File: config.mk
export PLATFORM = asap7
export DESIGN_NAME = control_unit
export DESIGN_NICKNAME = d
export VERILOG_FILES = /design/src/rtl/ctrl_pkg.sv /design/src/rtl/alu_decoder.sv /design/src/rtl/control_unit.sv
export SDC_FILE = /design/constraint.sdc
export NUM_CORES = 1
export LEC_CHECK = 0
export ABC_CLOCK_PERIOD_IN_PS = 500
export BUFFER_PORTS_ARGS = -buffer_cell BUFx3_ASAP7_75t_R
export CORE_ASPECT_RATIO = 1.2
export CORE_MARGIN = 1
export CORE_UTILIZATION = 53
export CORNER = TC
export DETAILED_ROUTE_END_ITERATION = 8
export GPL_TIMING_DRIVEN = 0
export PLACE_DENSITY = 0.8
export SLEW_MARGIN = 25
export SYNTH_ARGS = -nofsm -noshare
export SYNTH_HDL_FRONTEND = slang
export SYNTH_SLANG_ARGS = --single-unit
export TNS_END_PERCENT = 100
File: constraint.sdc
# times in ps, capacitances in fF
create_clock -name clk -period 500 [get_ports clk]
set_clock_uncertainty 20 [all_clocks]
set_input_delay 100 -clock clk [delete_from_list [all_inputs] [get_ports clk]]
set_output_delay 100 -clock clk [all_outputs]
set_load 5 [all_outputs]
File: src/rtl/ctrl_pkg.sv
// Shared encodings for the multi-cycle control unit: FSM states, opcodes,
// ALU codes, datapath select values and the per-state control word.
package ctrl_pkg;

  typedef enum logic [3:0] {
    S_FETCH, S_DECODE, S_MEMADR, S_MEMREAD, S_MEMWB, S_MEMWRITE,
    S_EXECUTER, S_EXECUTEI, S_ALUWB, S_BEQ, S_JAL
  } state_t;

  localparam logic [6:0] OP_LW  = 7'b0000011;
  localparam logic [6:0] OP_SW  = 7'b0100011;
  localparam logic [6:0] OP_R   = 7'b0110011;
  localparam logic [6:0] OP_I   = 7'b0010011;
  localparam logic [6:0] OP_BR  = 7'b1100011;
  localparam logic [6:0] OP_JAL = 7'b1101111;

  localparam logic [2:0] ALU_ADD = 3'b000;
  localparam logic [2:0] ALU_SUB = 3'b001;
  localparam logic [2:0] ALU_AND = 3'b010;
  localparam logic [2:0] ALU_OR  = 3'b011;
  localparam logic [2:0] ALU_SLT = 3'b101;

  localparam logic [1:0] ALUOP_ADD   = 2'b00;
  localparam logic [1:0] ALUOP_SUB   = 2'b01;
  localparam logic [1:0] ALUOP_FUNCT = 2'b10;

  localparam logic [1:0] RES_ALU_OUT    = 2'b00;
  localparam logic [1:0] RES_MEM        = 2'b01;
  localparam logic [1:0] RES_ALU_RESULT = 2'b10;

  localparam logic [1:0] SRCA_PC     = 2'b00;
  localparam logic [1:0] SRCA_OLD_PC = 2'b01;
  localparam logic [1:0] SRCA_RS1    = 2'b10;

  localparam logic [1:0] SRCB_RS2  = 2'b00;
  localparam logic [1:0] SRCB_IMM  = 2'b01;
  localparam logic [1:0] SRCB_FOUR = 2'b10;

  localparam logic [1:0] IMM_I = 2'b00;
  localparam logic [1:0] IMM_S = 2'b01;
  localparam logic [1:0] IMM_B = 2'b10;
  localparam logic [1:0] IMM_J = 2'b11;

  typedef struct packed {
    logic       adr_src;
    logic       mem_write;
    logic       ir_write;
    logic       reg_write;
    logic       pc_update;
    logic       branch;
    logic [1:0] result_src;
    logic [1:0] src_a;
    logic [1:0] src_b;
    logic [1:0] alu_op;
  } ctrl_t;

  // Opcode-independent part of the Moore outputs for each state.
  function automatic ctrl_t state_outs(state_t s);
    ctrl_t c;
    c = '0;
    case (s)
      S_FETCH: begin
        c.ir_write   = 1'b1;
        c.src_b      = SRCB_FOUR;
        c.result_src = RES_ALU_RESULT;
        c.pc_update  = 1'b1;
      end
      S_DECODE: begin
        c.src_a = SRCA_OLD_PC;
        c.src_b = SRCB_IMM;
      end
      S_MEMADR: begin
        c.src_a = SRCA_RS1;
        c.src_b = SRCB_IMM;
      end
      S_MEMREAD: c.adr_src = 1'b1;
      S_MEMWB: begin
        c.result_src = RES_MEM;
        c.reg_write  = 1'b1;
      end
      S_MEMWRITE: begin
        c.adr_src   = 1'b1;
        c.mem_write = 1'b1;
      end
      S_EXECUTER: begin
        c.src_a  = SRCA_RS1;
        c.alu_op = ALUOP_FUNCT;
      end
      S_EXECUTEI: begin
        c.src_a  = SRCA_RS1;
        c.src_b  = SRCB_IMM;
        c.alu_op = ALUOP_FUNCT;
      end
      S_ALUWB: c.reg_write = 1'b1;
      S_BEQ: begin
        c.src_a  = SRCA_RS1;
        c.alu_op = ALUOP_SUB;
        c.branch = 1'b1;
      end
      S_JAL: begin
        c.src_a     = SRCA_OLD_PC;
        c.src_b     = SRCB_FOUR;
        c.pc_update = 1'b1;
      end
      default: c = '0;
    endcase
    return c;
  endfunction

endpackage

File: src/rtl/alu_decoder.sv
// Maps the FSM's coarse alu_op plus instruction fields to an ALU operation.
module alu_decoder
  import ctrl_pkg::*;
(
  input  logic [1:0] alu_op,
  input  logic [2:0] funct3,
  input  logic       op5,
  input  logic       funct7_5,
  output logic [2:0] alu_control
);

  always_comb begin
    alu_control = ALU_ADD;
    case (alu_op)
      ALUOP_SUB: alu_control = ALU_SUB;
      ALUOP_FUNCT: begin
        case (funct3)
          // Only R-type with funct7[5] subtracts; addi never does.
          3'b000:  alu_control = (op5 && funct7_5) ? ALU_SUB : ALU_ADD;
          3'b010:  alu_control = ALU_SLT;
          3'b110:  alu_control = ALU_OR;
          3'b111:  alu_control = ALU_AND;
          default: alu_control = ALU_ADD;
        endcase
      end
      default: alu_control = ALU_ADD;
    endcase
  end

endmodule

File: src/rtl/control_unit.sv
// Multi-cycle RISC-V control FSM with retired-instruction counter and a
// sticky illegal-opcode flag; dbg_state exposes the current FSM state.
module control_unit
  import ctrl_pkg::*;
(
  input  logic        clk,
  input  logic        reset,
  input  logic [6:0]  op_code,
  input  logic [2:0]  funct3,
  input  logic [6:0]  funct7,
  input  logic        Zero,
  output logic        adr_src,
  output logic        mem_write,
  output logic        IR_write,
  output logic        reg_write,
  output logic        PC_write,
  output logic [1:0]  result_src,
  output logic [1:0]  alu_src_a,
  output logic [1:0]  alu_src_b,
  output logic [1:0]  imm_src,
  output logic [2:0]  alu_control,
  output logic [31:0] instr_retired,
  output logic        illegal_op,
  output logic [3:0]  dbg_state
);

  state_t state, nxt;
  ctrl_t  q;
  logic   taken, retire, legal;
  logic   unused_funct7;

  assign unused_funct7 = ^{funct7[6], funct7[4:0]};

  always_comb begin
    nxt = S_FETCH;
    case (state)
      S_FETCH: nxt = S_DECODE;
      S_DECODE: begin
        case (op_code)
          OP_LW, OP_SW: nxt = S_MEMADR;
          OP_R:         nxt = S_EXECUTER;
          OP_I:         nxt = S_EXECUTEI;
          OP_BR:        nxt = S_BEQ;
          OP_JAL:       nxt = S_JAL;
          default:      nxt = S_FETCH;
        endcase
      end
      S_MEMADR:                      nxt = (op_code == OP_SW) ? S_MEMWRITE : S_MEMREAD;
      S_MEMREAD:                     nxt = S_MEMWB;
      S_EXECUTER, S_EXECUTEI, S_JAL: nxt = S_ALUWB;
      default:                       nxt = S_FETCH;
    endcase
  end

  assign legal  = op_code inside {OP_LW, OP_SW, OP_R, OP_I, OP_BR, OP_JAL};
  assign retire = state inside {S_MEMWB, S_MEMWRITE, S_ALUWB, S_BEQ};

  // Control word is registered from the next state so it always matches state.
  always_ff @(posedge clk or negedge reset) begin
    if (!reset) begin
      state         <= S_FETCH;
      q             <= state_outs(S_FETCH);
      instr_retired <= '0;
      illegal_op    <= 1'b0;
    end else begin
      state <= nxt;
      q     <= state_outs(nxt);
      if (retire)
        instr_retired <= instr_retired + 32'd1;
      if (state == S_DECODE && !legal)
        illegal_op <= 1'b1;
    end
  end

  always_comb begin
    case (funct3)
      3'b000:  taken = Zero;
      3'b001:  taken = ~Zero;
      default: taken = 1'b0;
    endcase
  end

  // imm_src depends on the opcode held in the instruction register.
  always_comb begin
    imm_src = IMM_I;
    if (state == S_DECODE)
      imm_src = (op_code == OP_JAL) ? IMM_J : IMM_B;
    else if (state == S_MEMADR)
      imm_src = (op_code == OP_SW) ? IMM_S : IMM_I;
  end

  // Write enables are gated by reset directly so they drop the instant it asserts.
  assign mem_write  = q.mem_write & reset;
  assign IR_write   = q.ir_write & reset;
  assign reg_write  = q.reg_write & reset;
  assign PC_write   = (q.pc_update | (q.branch & taken)) & reset;
  assign adr_src    = q.adr_src;
  assign result_src = q.result_src;
  assign alu_src_a  = q.src_a;
  assign alu_src_b  = q.src_b;
  assign dbg_state  = state;

  alu_decoder u_alu_decoder (
    .alu_op      (q.alu_op),
    .funct3      (funct3),
    .op5         (op_code[5]),
    .funct7_5    (funct7[5]),
    .alu_control (alu_control)
  );

endmodule

=== Word level (Yosys, flattened, before mapping) ===
Index checks and enable logic that the tools add are counted.

* Flip-flop bits (word level): 51
* Input bits: 20
* Output and inout bits: 53
* Word-level logic and storage cells: 91

* $add $sub $neg: 1
* Equality and inequality tests: 32
* Multiplexer cells: 21
* Bitwise gates (word level): 7
* Reductions and logical operators: 17

{| class="wikitable"
|+ Operator list
! kind !! number
|-
| $pmux W4 S5 || 2
|-
| $add A32 B1 Y32 const B || 1
|-
| $eq A4 B3 Y1 const B || 8
|-
| $eq A4 B4 Y1 const B || 6
|-
| $eq A4 B2 Y1 const B || 4
|-
| $pmux W2 S2 || 4
|-
| $eq A7 B6 Y1 const B || 2
|-
| $eq A7 B7 Y1 const B || 2
|-
| $pmux W3 S4 || 1
|-
| $reduce_or A2 Y1 || 6
|-
| $mux W1 || 10
|-
| $eq A4 B1 Y1 const B || 2
|-
| $logic_not A4 Y1 || 2
|-
| $eq A7 B2 Y1 const B || 1
|-
| $eq A7 B5 Y1 const B || 1
|-
| $eq A3 B3 Y1 const B || 2
|-
| $pmux W3 S2 || 1
|-
| $reduce_bool A6 Y1 || 1
|-
| $reduce_or A3 Y1 || 2
|-
| $and A1 B1 Y1 || 5
|-
| $reduce_bool A4 Y1 || 1
|-
| $reduce_or A4 Y1 || 1
|-
| $eq A3 B1 Y1 const B || 1
|-
| $eq A3 B2 Y1 const B || 1
|-
| other kinds (10) || 11
|}

=== Longest topological paths before layout ===
Gate-level depths: netlist (run 1).

* Depth after elaboration: 7
* Gate-level depth with buffers: 9
* Gate-level depth less buffers: 7

=== Modules after synthesis ===
From an unflattened synthesis (run 1), not the netlist that was laid out.

* Cells, all modules: 248
* Area total of the unflattened synthesis: 36.319 µm²

{| class="wikitable"
|+ Modules (own cells, without submodules)
! module !! times used !! cells each !! area each (µm²) !! sequential area each (µm²)
|-
| control_unit || 1 || 238 || 35.444 || 18.196
|-
| alu_decoder || 1 || 10 || 0.875 || 0.000
|}

=== Least setup slack after synthesis (run 1) ===
No wires, ideal clock.

* Kind: reg2reg
* Start point: reg state[1], in the netlist dbg_state[1]
* End point: reg instr_retired[30]
* Setup time: 28.0 ps
* Arrival time: 342.4 ps
* Data required time: 452.0 ps
* Slack: 109.6 ps
* Cell stages (with the launch flop): 9
* Path buffers: 2
* Clock period less this slack: 390.4 ps
* Cells stage by stage: DFFASRHQNx1 -> INVx1 -> OR4x2 -> OR4x1 -> BUFx3 -> OR3x1 -> BUFx6f -> OR4x1 -> XNOR2x1

* Cells in the longest elaborated chain, start to end: 2
* Elaborated cells between the ends (all ways): 5
* Classes of those cells: 4 x eq/ne; 1 x reduce/logical

{| class="wikitable"
|+ Ends and longest elaborated chain
! item !! RTL line !! RTL
|-
| start: declaration || control_unit.sv:27 || <nowiki>state_t state, nxt;</nowiki>
|-
| start signal: assignment || control_unit.sv:66 || <nowiki>state <= nxt;</nowiki>
|-
| $eq A4 B3 Y1 or $eq A4 B4 Y1 (tied branches) || control_unit.sv:56 || <nowiki>assign retire = state inside {S_MEMWB, S_MEMWRITE, S_ALUWB, S_BEQ};</nowiki>
|-
| $reduce_bool A4 Y1 (*) || control_unit.sv:56 ||
|-
| end signal: assignment || control_unit.sv:69 || <nowiki>instr_retired <= instr_retired + 32'd1;</nowiki>
|-
| end: declaration || control_unit.sv:22 || <nowiki>output logic [31:0] instr_retired,</nowiki>
|}

Mark *: on every way between the ends. The rest lies on a longest branch, timed or not.
A chain may end at the register's enable or synchronous reset.

=== Final worst setup path (run 1) ===
* Start point: reg state[2], in the netlist dbg_state[2]
* End point: reg instr_retired[30]

Same word-level chain as after synthesis.

==> results by group, run 1 <==
Layout
  – Final Cell Area: 46.9 sq um
  – Most frequent cells in the layout: BUFx3 (67), INVx1 (53), DFFASRHQNx1 (48), TIEHIx1 (48), XNOR2x2 (26)
  – # diodes: 0
  – Layout area overhead: 28.7%
  – Fin util: 70.2%
  – Most common cell after layout, fill and taps aside: BUFx3
  – Layout cell share with drive strength beyond 1: 37.2%
  – Fin nets: 387

Synthesis
  – Syn avg cell area: 0.148 sq um
  – Cell variety after synth: 27
  – Cell Area, Synth: 36.5 sq um
  – Sequential area share after synthesis: 49.9%
  – #FFs+latches synth: 48
  – Yosys Warn Count: 1
  – Gate Count Post-Synth: 247

Place
  – Routability cong.: 0.533
  – HPWL after DPL: 466 um
  – Port Buffers: 66
  – Cell Area, Placed: 46.2 sq um

Routing
  – DRT antenna net count: 0
  – WL per Instance: 1.37 um
  – Drt total wl: 595 um
  – Iteration-0 DRC Markers: 59
  – Residual DRC: 0
  – Via-to-Cell Ratio: 5.56
  – Via count: 2,414
  – Initial DRT Pass Iterations: 3

Die
  – Row count: 33
  – Die area: 106 sq um
  – Initial core utilization: 54.5%
  – Die height: 11.1 um
  – Boundary pin count: 73
  – Die width: 9.57 um
  – Core area: 66.9 sq um

STA
  – Slew HR: 54.1%
  – Final period util: 82.2%
  – Setup TNS: 0 ps
  – Max Fclk: 2430 MHz
  – Final hold violations: 0
  – Crit path time final: 411 ps
  – Least-Margin Pin Slew: 147 ps
  – Fin. max-slew vios: 0
  – Endpoints failing setup: 0
  – RSZ-0062 raised after global routing: no
  – Hold WS: 41.0 ps

Global routing
  – Number of global-route vias before repair: 2,388
  – Total grt overflow: 0
  – Pin count of the biggest net entering global routing: 51
  – First-pass GRT wire length: 1010 um
  – GRT Total Usage: 7.32%

CTS
  – # Post-CTS Setup Buffers: 0
  – H-Tree Depth: 2
  – CTS Buf Count: 5
  – Hold Buf Count CTS: 0
  – Worst-case clock buffer depth: 2
  – CTS tree: built
  – Post-cts sizing count: 0
  – Root buf cell: BUFx2
  – Clk Latency, worst-skew pair: 56 ps
  – Clock transition at path regs: 43 ps
  – Clock sink count: 48

Critical path
  – Worst endpoint data arrival time: 428 ps
  – Worst Setup End Kind: flop
  – R2R Path End: instr_retired[30]
  – Reg-to-reg startpoint: dbg_state[2]
  – R2R Setup Slk: 89 ps
  – Worst reg2reg path depth: 9
  – Setup CP Type: reg2reg
  – Crit path launch type: flop
  – Data required, critical path: 517 ps
  – Worst-path fanout max: 10

Power and ir drop
  – PwrDens: 5350 nW/um^2
  – Leakage power: 39.5 nW
  – Worst VDD drop: 0.00231 V

Outcome
  – Outcome: finished clean

Job
  – Total of max-cap violations: 0

Min path
  – Hold WC Path Type: in2async
==> synthesized netlist by cell type (all sizes together) <==
cell type,number,area [sq um]
INV,53,2.32
DFFASRHQN,48,18.2
XNOR2,31,5.04
BUF,15,1.33
OR3,14,1.22
NOR2,13,1.14
AND2,11,0.962
AO21,10,0.875
OR4,10,1.04
OR2,7,0.612
AND3,6,0.525
AND4,4,0.408
NAND2,4,0.350
OAI21,4,0.467
OR5,4,0.467
OA21,3,0.306
AO32,2,0.233
AOI21,2,0.233
NOR3,2,0.321
AND5,1,0.117
AO221,1,0.146
AO22,1,0.131
TIEHI,1,0.0437
==> layout make-up <==
| cell class | count | area [sq um] |
|---|---|---|
| Fill cell | 356 | 19.9 |
| Tie cell | 48 | 2.10 |
| Sequential cell | 48 | 18.2 |
| Inverter | 53 | 2.32 |
| Clock inverter | 1 | 0.0875 |
| Buffer | 15 | 1.33 |
| Tap cell | 66 | 1.92 |
| Clock buffer | 7 | 0.612 |
| Multi-Input combinational cell | 130 | 14.6 |
| Timing Repair Buffer | 66 | 5.77 |
==> power breakdown <==
group	switching [mW]	internal, mW
Clock	0.0354	0.0199
Sequential	0.00926	0.0868
Combinational	0.0561	0.0438
==> per-stage QoR <==
step | power, mW | instances | setup slack (ps)
after floorplan | 0.168 | 294 | 110
after global placement | 0.199 | 426 | 96.9
after detailed placement | 0.199 | 426 | 94.0
after CTS | 0.253 | 434 | 88.0
after global routing | 0.261 | 434 | 77.2
final | 0.251 | 434 | 89.0
==> critical path: stages (launching register included) <==
cell and delay [ps]:
DFFASRHQNx1 68, BUFx6f 26, XNOR2x1 26, OR4x2 60, OR4x1 41, BUFx3 26, OR3x1 37, BUFx6f 26
OR4x1 44, XNOR2x1 15
==> sequential cells by signal, summed over array words and instances, names as in the netlist <==
| signal | cells |
|---|---|
| adr_src | 1 |
| result_src | 1 |
| alu_src_b | 2 |
| q | 5 |
| illegal_op | 1 |
| dbg_state | 4 |
| instr_retired | 32 |
| alu_src_a | 2 |
==> worst max-delay path by stage <==
stage / from / end
2_1_floorplan: dbg_state[1] / instr_retired[30]
3_3_place_gp: dbg_state[3] / instr_retired[30]
3_5_place_dp: dbg_state[2] / instr_retired[30]
4_1_cts: dbg_state[0] / imm_src[0]
5_1_grt: dbg_state[0] / imm_src[0]
6_report: dbg_state[2] / instr_retired[30]
==> per-layer routing <==
| layer | vias up | GRT usage [%] | wire (um) |
|---|---|---|---|
| M1 | 952 | - | - |
| M2 | 1297 | 14.7 | 206 |
| M3 | 121 | 15.0 | 298 |
| M4 | 44 | 2.81 | 52 |
| M5 | 0 | 3.40 | 38 |
| M6 | 0 | 0 | 0 |
| M7 | - | 0 | 0 |
==> logic make-up after synthesis <==
| kind of cell | after synthesis | share of synthesized area (%) |
|---|---|---|
| other | 1 | 0.120 |
| xor gates and xnor gates | 31 | 13.8 |
| DFF | 48 | 49.9 |
| buffers and inverters | 68 | 9.99 |
| and+or+nand+nor | 76 | 19.6 |
| AOI/OAI and AO/OA | 23 | 6.55 |
Note: power is estimated with default switching activity, not from simulation.
==> run 2, diff against run 1 <==
- ABC_CLOCK_PERIOD_IN_PS: 500 -> 340
- CORE_UTILIZATION: 53 -> 49
- PLACE_DENSITY: 0.8 -> 0.78
- clock period: 500 -> 340 ps (I/O delays scaled with it)
==> results by group, run 2 (same netlist as run 1, synthesis figures left out) <==
Outcome
  – Outcome: finished, violations left (was finished clean)
  – Failing checks: negative setup slack

CTS
  – Worst-case clock buffer depth: 2 (unchanged)
  – Clk Latency, worst-skew pair: 56 ps (about the same)
  – CTS tree: built (unchanged)
  – Root buf cell: BUFx2 (unchanged)
  – Clock transition at path regs: 44 ps (was 43 ps)
  – Hold Buf Count CTS: 0 (unchanged)
  – Clock sink count: 48 (unchanged)
  – CTS Buf Count: 5 (unchanged)
  – H-Tree Depth: 2 (unchanged)

STA
  – Worst Slack Setup Final: -18.5 ps (was 89.0 ps)
  – Hold WS: 1.66 ps (was 41.0 ps)
  – Setup TNS: -187 ps (was 0 ps)
  – Max Fclk: 2790 MHz (was 2430 MHz)
  – Endpoints failing setup: 17 (was 0)
  – RSZ-0062 raised after global routing: yes (was no)
  – Fin. max-slew vios: 0 (unchanged)
  – Crit path time final: 358 ps (was 411 ps)
  – Final hold violations: 0 (unchanged)
  – Final period util: 105% (was 82.2%)
  – Slew HR: 60.3% (was 54.1%)
  – Least-Margin Pin Slew: 127 ps (was 147 ps)

Critical path
  – Crit path launch type: flop (unchanged)
  – Setup CP Type: reg2reg (unchanged)
  – Data required, critical path: 359 ps (was 517 ps)
  – Worst-path fanout max: 5 (was 10)
  – Worst Setup End Kind: flop (unchanged)
  – Worst endpoint data arrival time: 378 ps (was 428 ps)

Min path
  – Hold WC Path Type: in2async (unchanged)

Layout
  – Fillers: 405 (was 356)
  – Most frequent cells in the layout: BUFx3 (90), INVx1 (52), DFFASRHQNx1 (48), TIEHIx1 (48), XNOR2x2 (26) (was BUFx3 (67), INVx1 (53), DFFASRHQNx1 (48), TIEHIx1 (48), XNOR2x2 (26))
  – Most common cell after layout, fill and taps aside: BUFx3 (unchanged)
  – Largest register FFs: 32 (unchanged)
  – Final Cell Area: 49.5 sq um (was 46.9 sq um)
  – Layout area overhead: 35.8% (was 28.7%)
  – Layout cell share with drive strength beyond 1: 41.9% (was 37.2%)
  – # diodes: 0 (unchanged)
  – Fin nets: 413 (was 387)
  – Fin util: 68.9% (was 70.2%)
  – Largest reg by FF count: instr_retired (unchanged)

Routing
  – Iteration-0 DRC Markers: 50 (was 59)
  – Residual DRC: 0 (unchanged)
  – Via-to-Cell Ratio: 5.58 (was 5.56)
  – Via count: 2,576 (was 2,414)
  – WL per Instance: 1.39 um (was 1.37 um)
  – Drt total wl: 644 um (was 595 um)
  – DRT antenna net count: 0 (unchanged)
  – Initial DRT Pass Iterations: 4 (was 3)

Global routing
  – Pin count of the biggest net entering global routing: 51 (unchanged)
  – First-pass GRT wire length: 1040 um (was 1010 um)
  – GRT Total Usage: 6.97% (was 7.32%)
  – Number of global-route vias before repair: 2,432 (was 2,388)
  – Total grt overflow: 0 (unchanged)

Power and ir drop
  – Total power: 0.390 mW (was 0.251 mW)
  – PwrDens: 7870 nW/um^2 (was 5350 nW/um^2)
  – Leakage power: 45.3 nW (was 39.5 nW)
  – Worst VDD drop: 0.00280 V (was 0.00231 V)

Die
  – Die height: 11.5 um (was 11.1 um)
  – Row count: 34 (was 33)
  – Die area: 113 sq um (was 106 sq um)
  – Core area: 71.9 sq um (was 66.9 sq um)
  – Die width: 9.88 um (was 9.57 um)
  – Initial core utilization: 50.8% (was 54.5%)
  – Boundary pin count: 73 (unchanged)

Place
  – Cell Area, Placed: 46.3 sq um (was 46.2 sq um)
  – HPWL after DPL: 478 um (was 466 um)
  – Port Buffers: 66 (unchanged)
  – Routability cong.: 0.526 (was 0.533)

Job
  – Total of max-cap violations: 0 (unchanged)
[run 2: metal layers]
layer | GRT usage, % | vias to the layer above | wire [um] | part of all wire [%]
M7 | 0 | - | 0 | 0
M6 | 0 | 0 | 0 | 0
M5 | 3.15 | 0 | 37 | 5.7
M4 | 2.61 | 41 | 59 | 9.2
M3 | 14.7 | 140 | 331 | 51
M2 | 13.6 | 1394 | 216 | 34
M1 | - | 1001 | - | -
[run 2: path summary, 6_finish.rpt]
check,slack (ps),depth (start not counted),start,endpoint
max in group asynchronous,224,1,reset,q[11]
min reg2reg,45,2,illegal_op,illegal_op
max,-18,8,dbg_state[2],instr_retired[25]
max reg2reg,-18,8,dbg_state[2],instr_retired[25]
min,2,1,reset,instr_retired[6]
min in group clk,19,3,op_code[6],alu_src_a[1]
[run 2: critical path, stage by stage (launching register included)]
cell and delay (ps):
DFFASRHQNx1 67, BUFx6f 23, XNOR2x1 21, OR4x2 44
OR4x1 46, OR3x1 41, BUFx6f 24, OR4x1 42
XNOR2x1 14
[run 2: stage by stage]
stage	setup slack, ps	cells
2_1_floorplan	-43.5	294
3_3_place_gp	-57.7	428
3_5_place_dp	-57.6	428
4_1_cts	-37.3	452
5_1_grt	-28.1	462
6_report	-18.5	462
[run 2: repair_timing]
action / 4_1_cts / 5_1_grt
setup endpoints to repair: 19 / 23
cloned: 1 / 0
setup buffers: 17 / 14
resized for setup: 6 / 5
pin swaps: 11 / 13
[run 2: cell type report]
type	instances	area [sq um]	share of cell area [%]
repair buffers	96	8.57	17.3
tie cells	48	2.10	4.24
multi-input cells	130	14.6	29.5
clock inverters	1	0.0729	0.147
clock buffers	7	0.714	1.44
well taps	68	1.98	4.00
plain buffers	11	0.948	1.91
flip-flops and latches	48	18.2	36.7
inverters	53	2.33	4.71
[run 2: report_power, final]
| part | internal (mW) | switching [mW] | total, mW |
|---|---|---|---|
| combinational | 0.0737 | 0.0885 | 0.162 |
| sequential | 0.128 | 0.0117 | 0.139 |
| clock | 0.0360 | 0.0522 | 0.0882 |
| total | 0.237 | 0.152 | 0.390 |
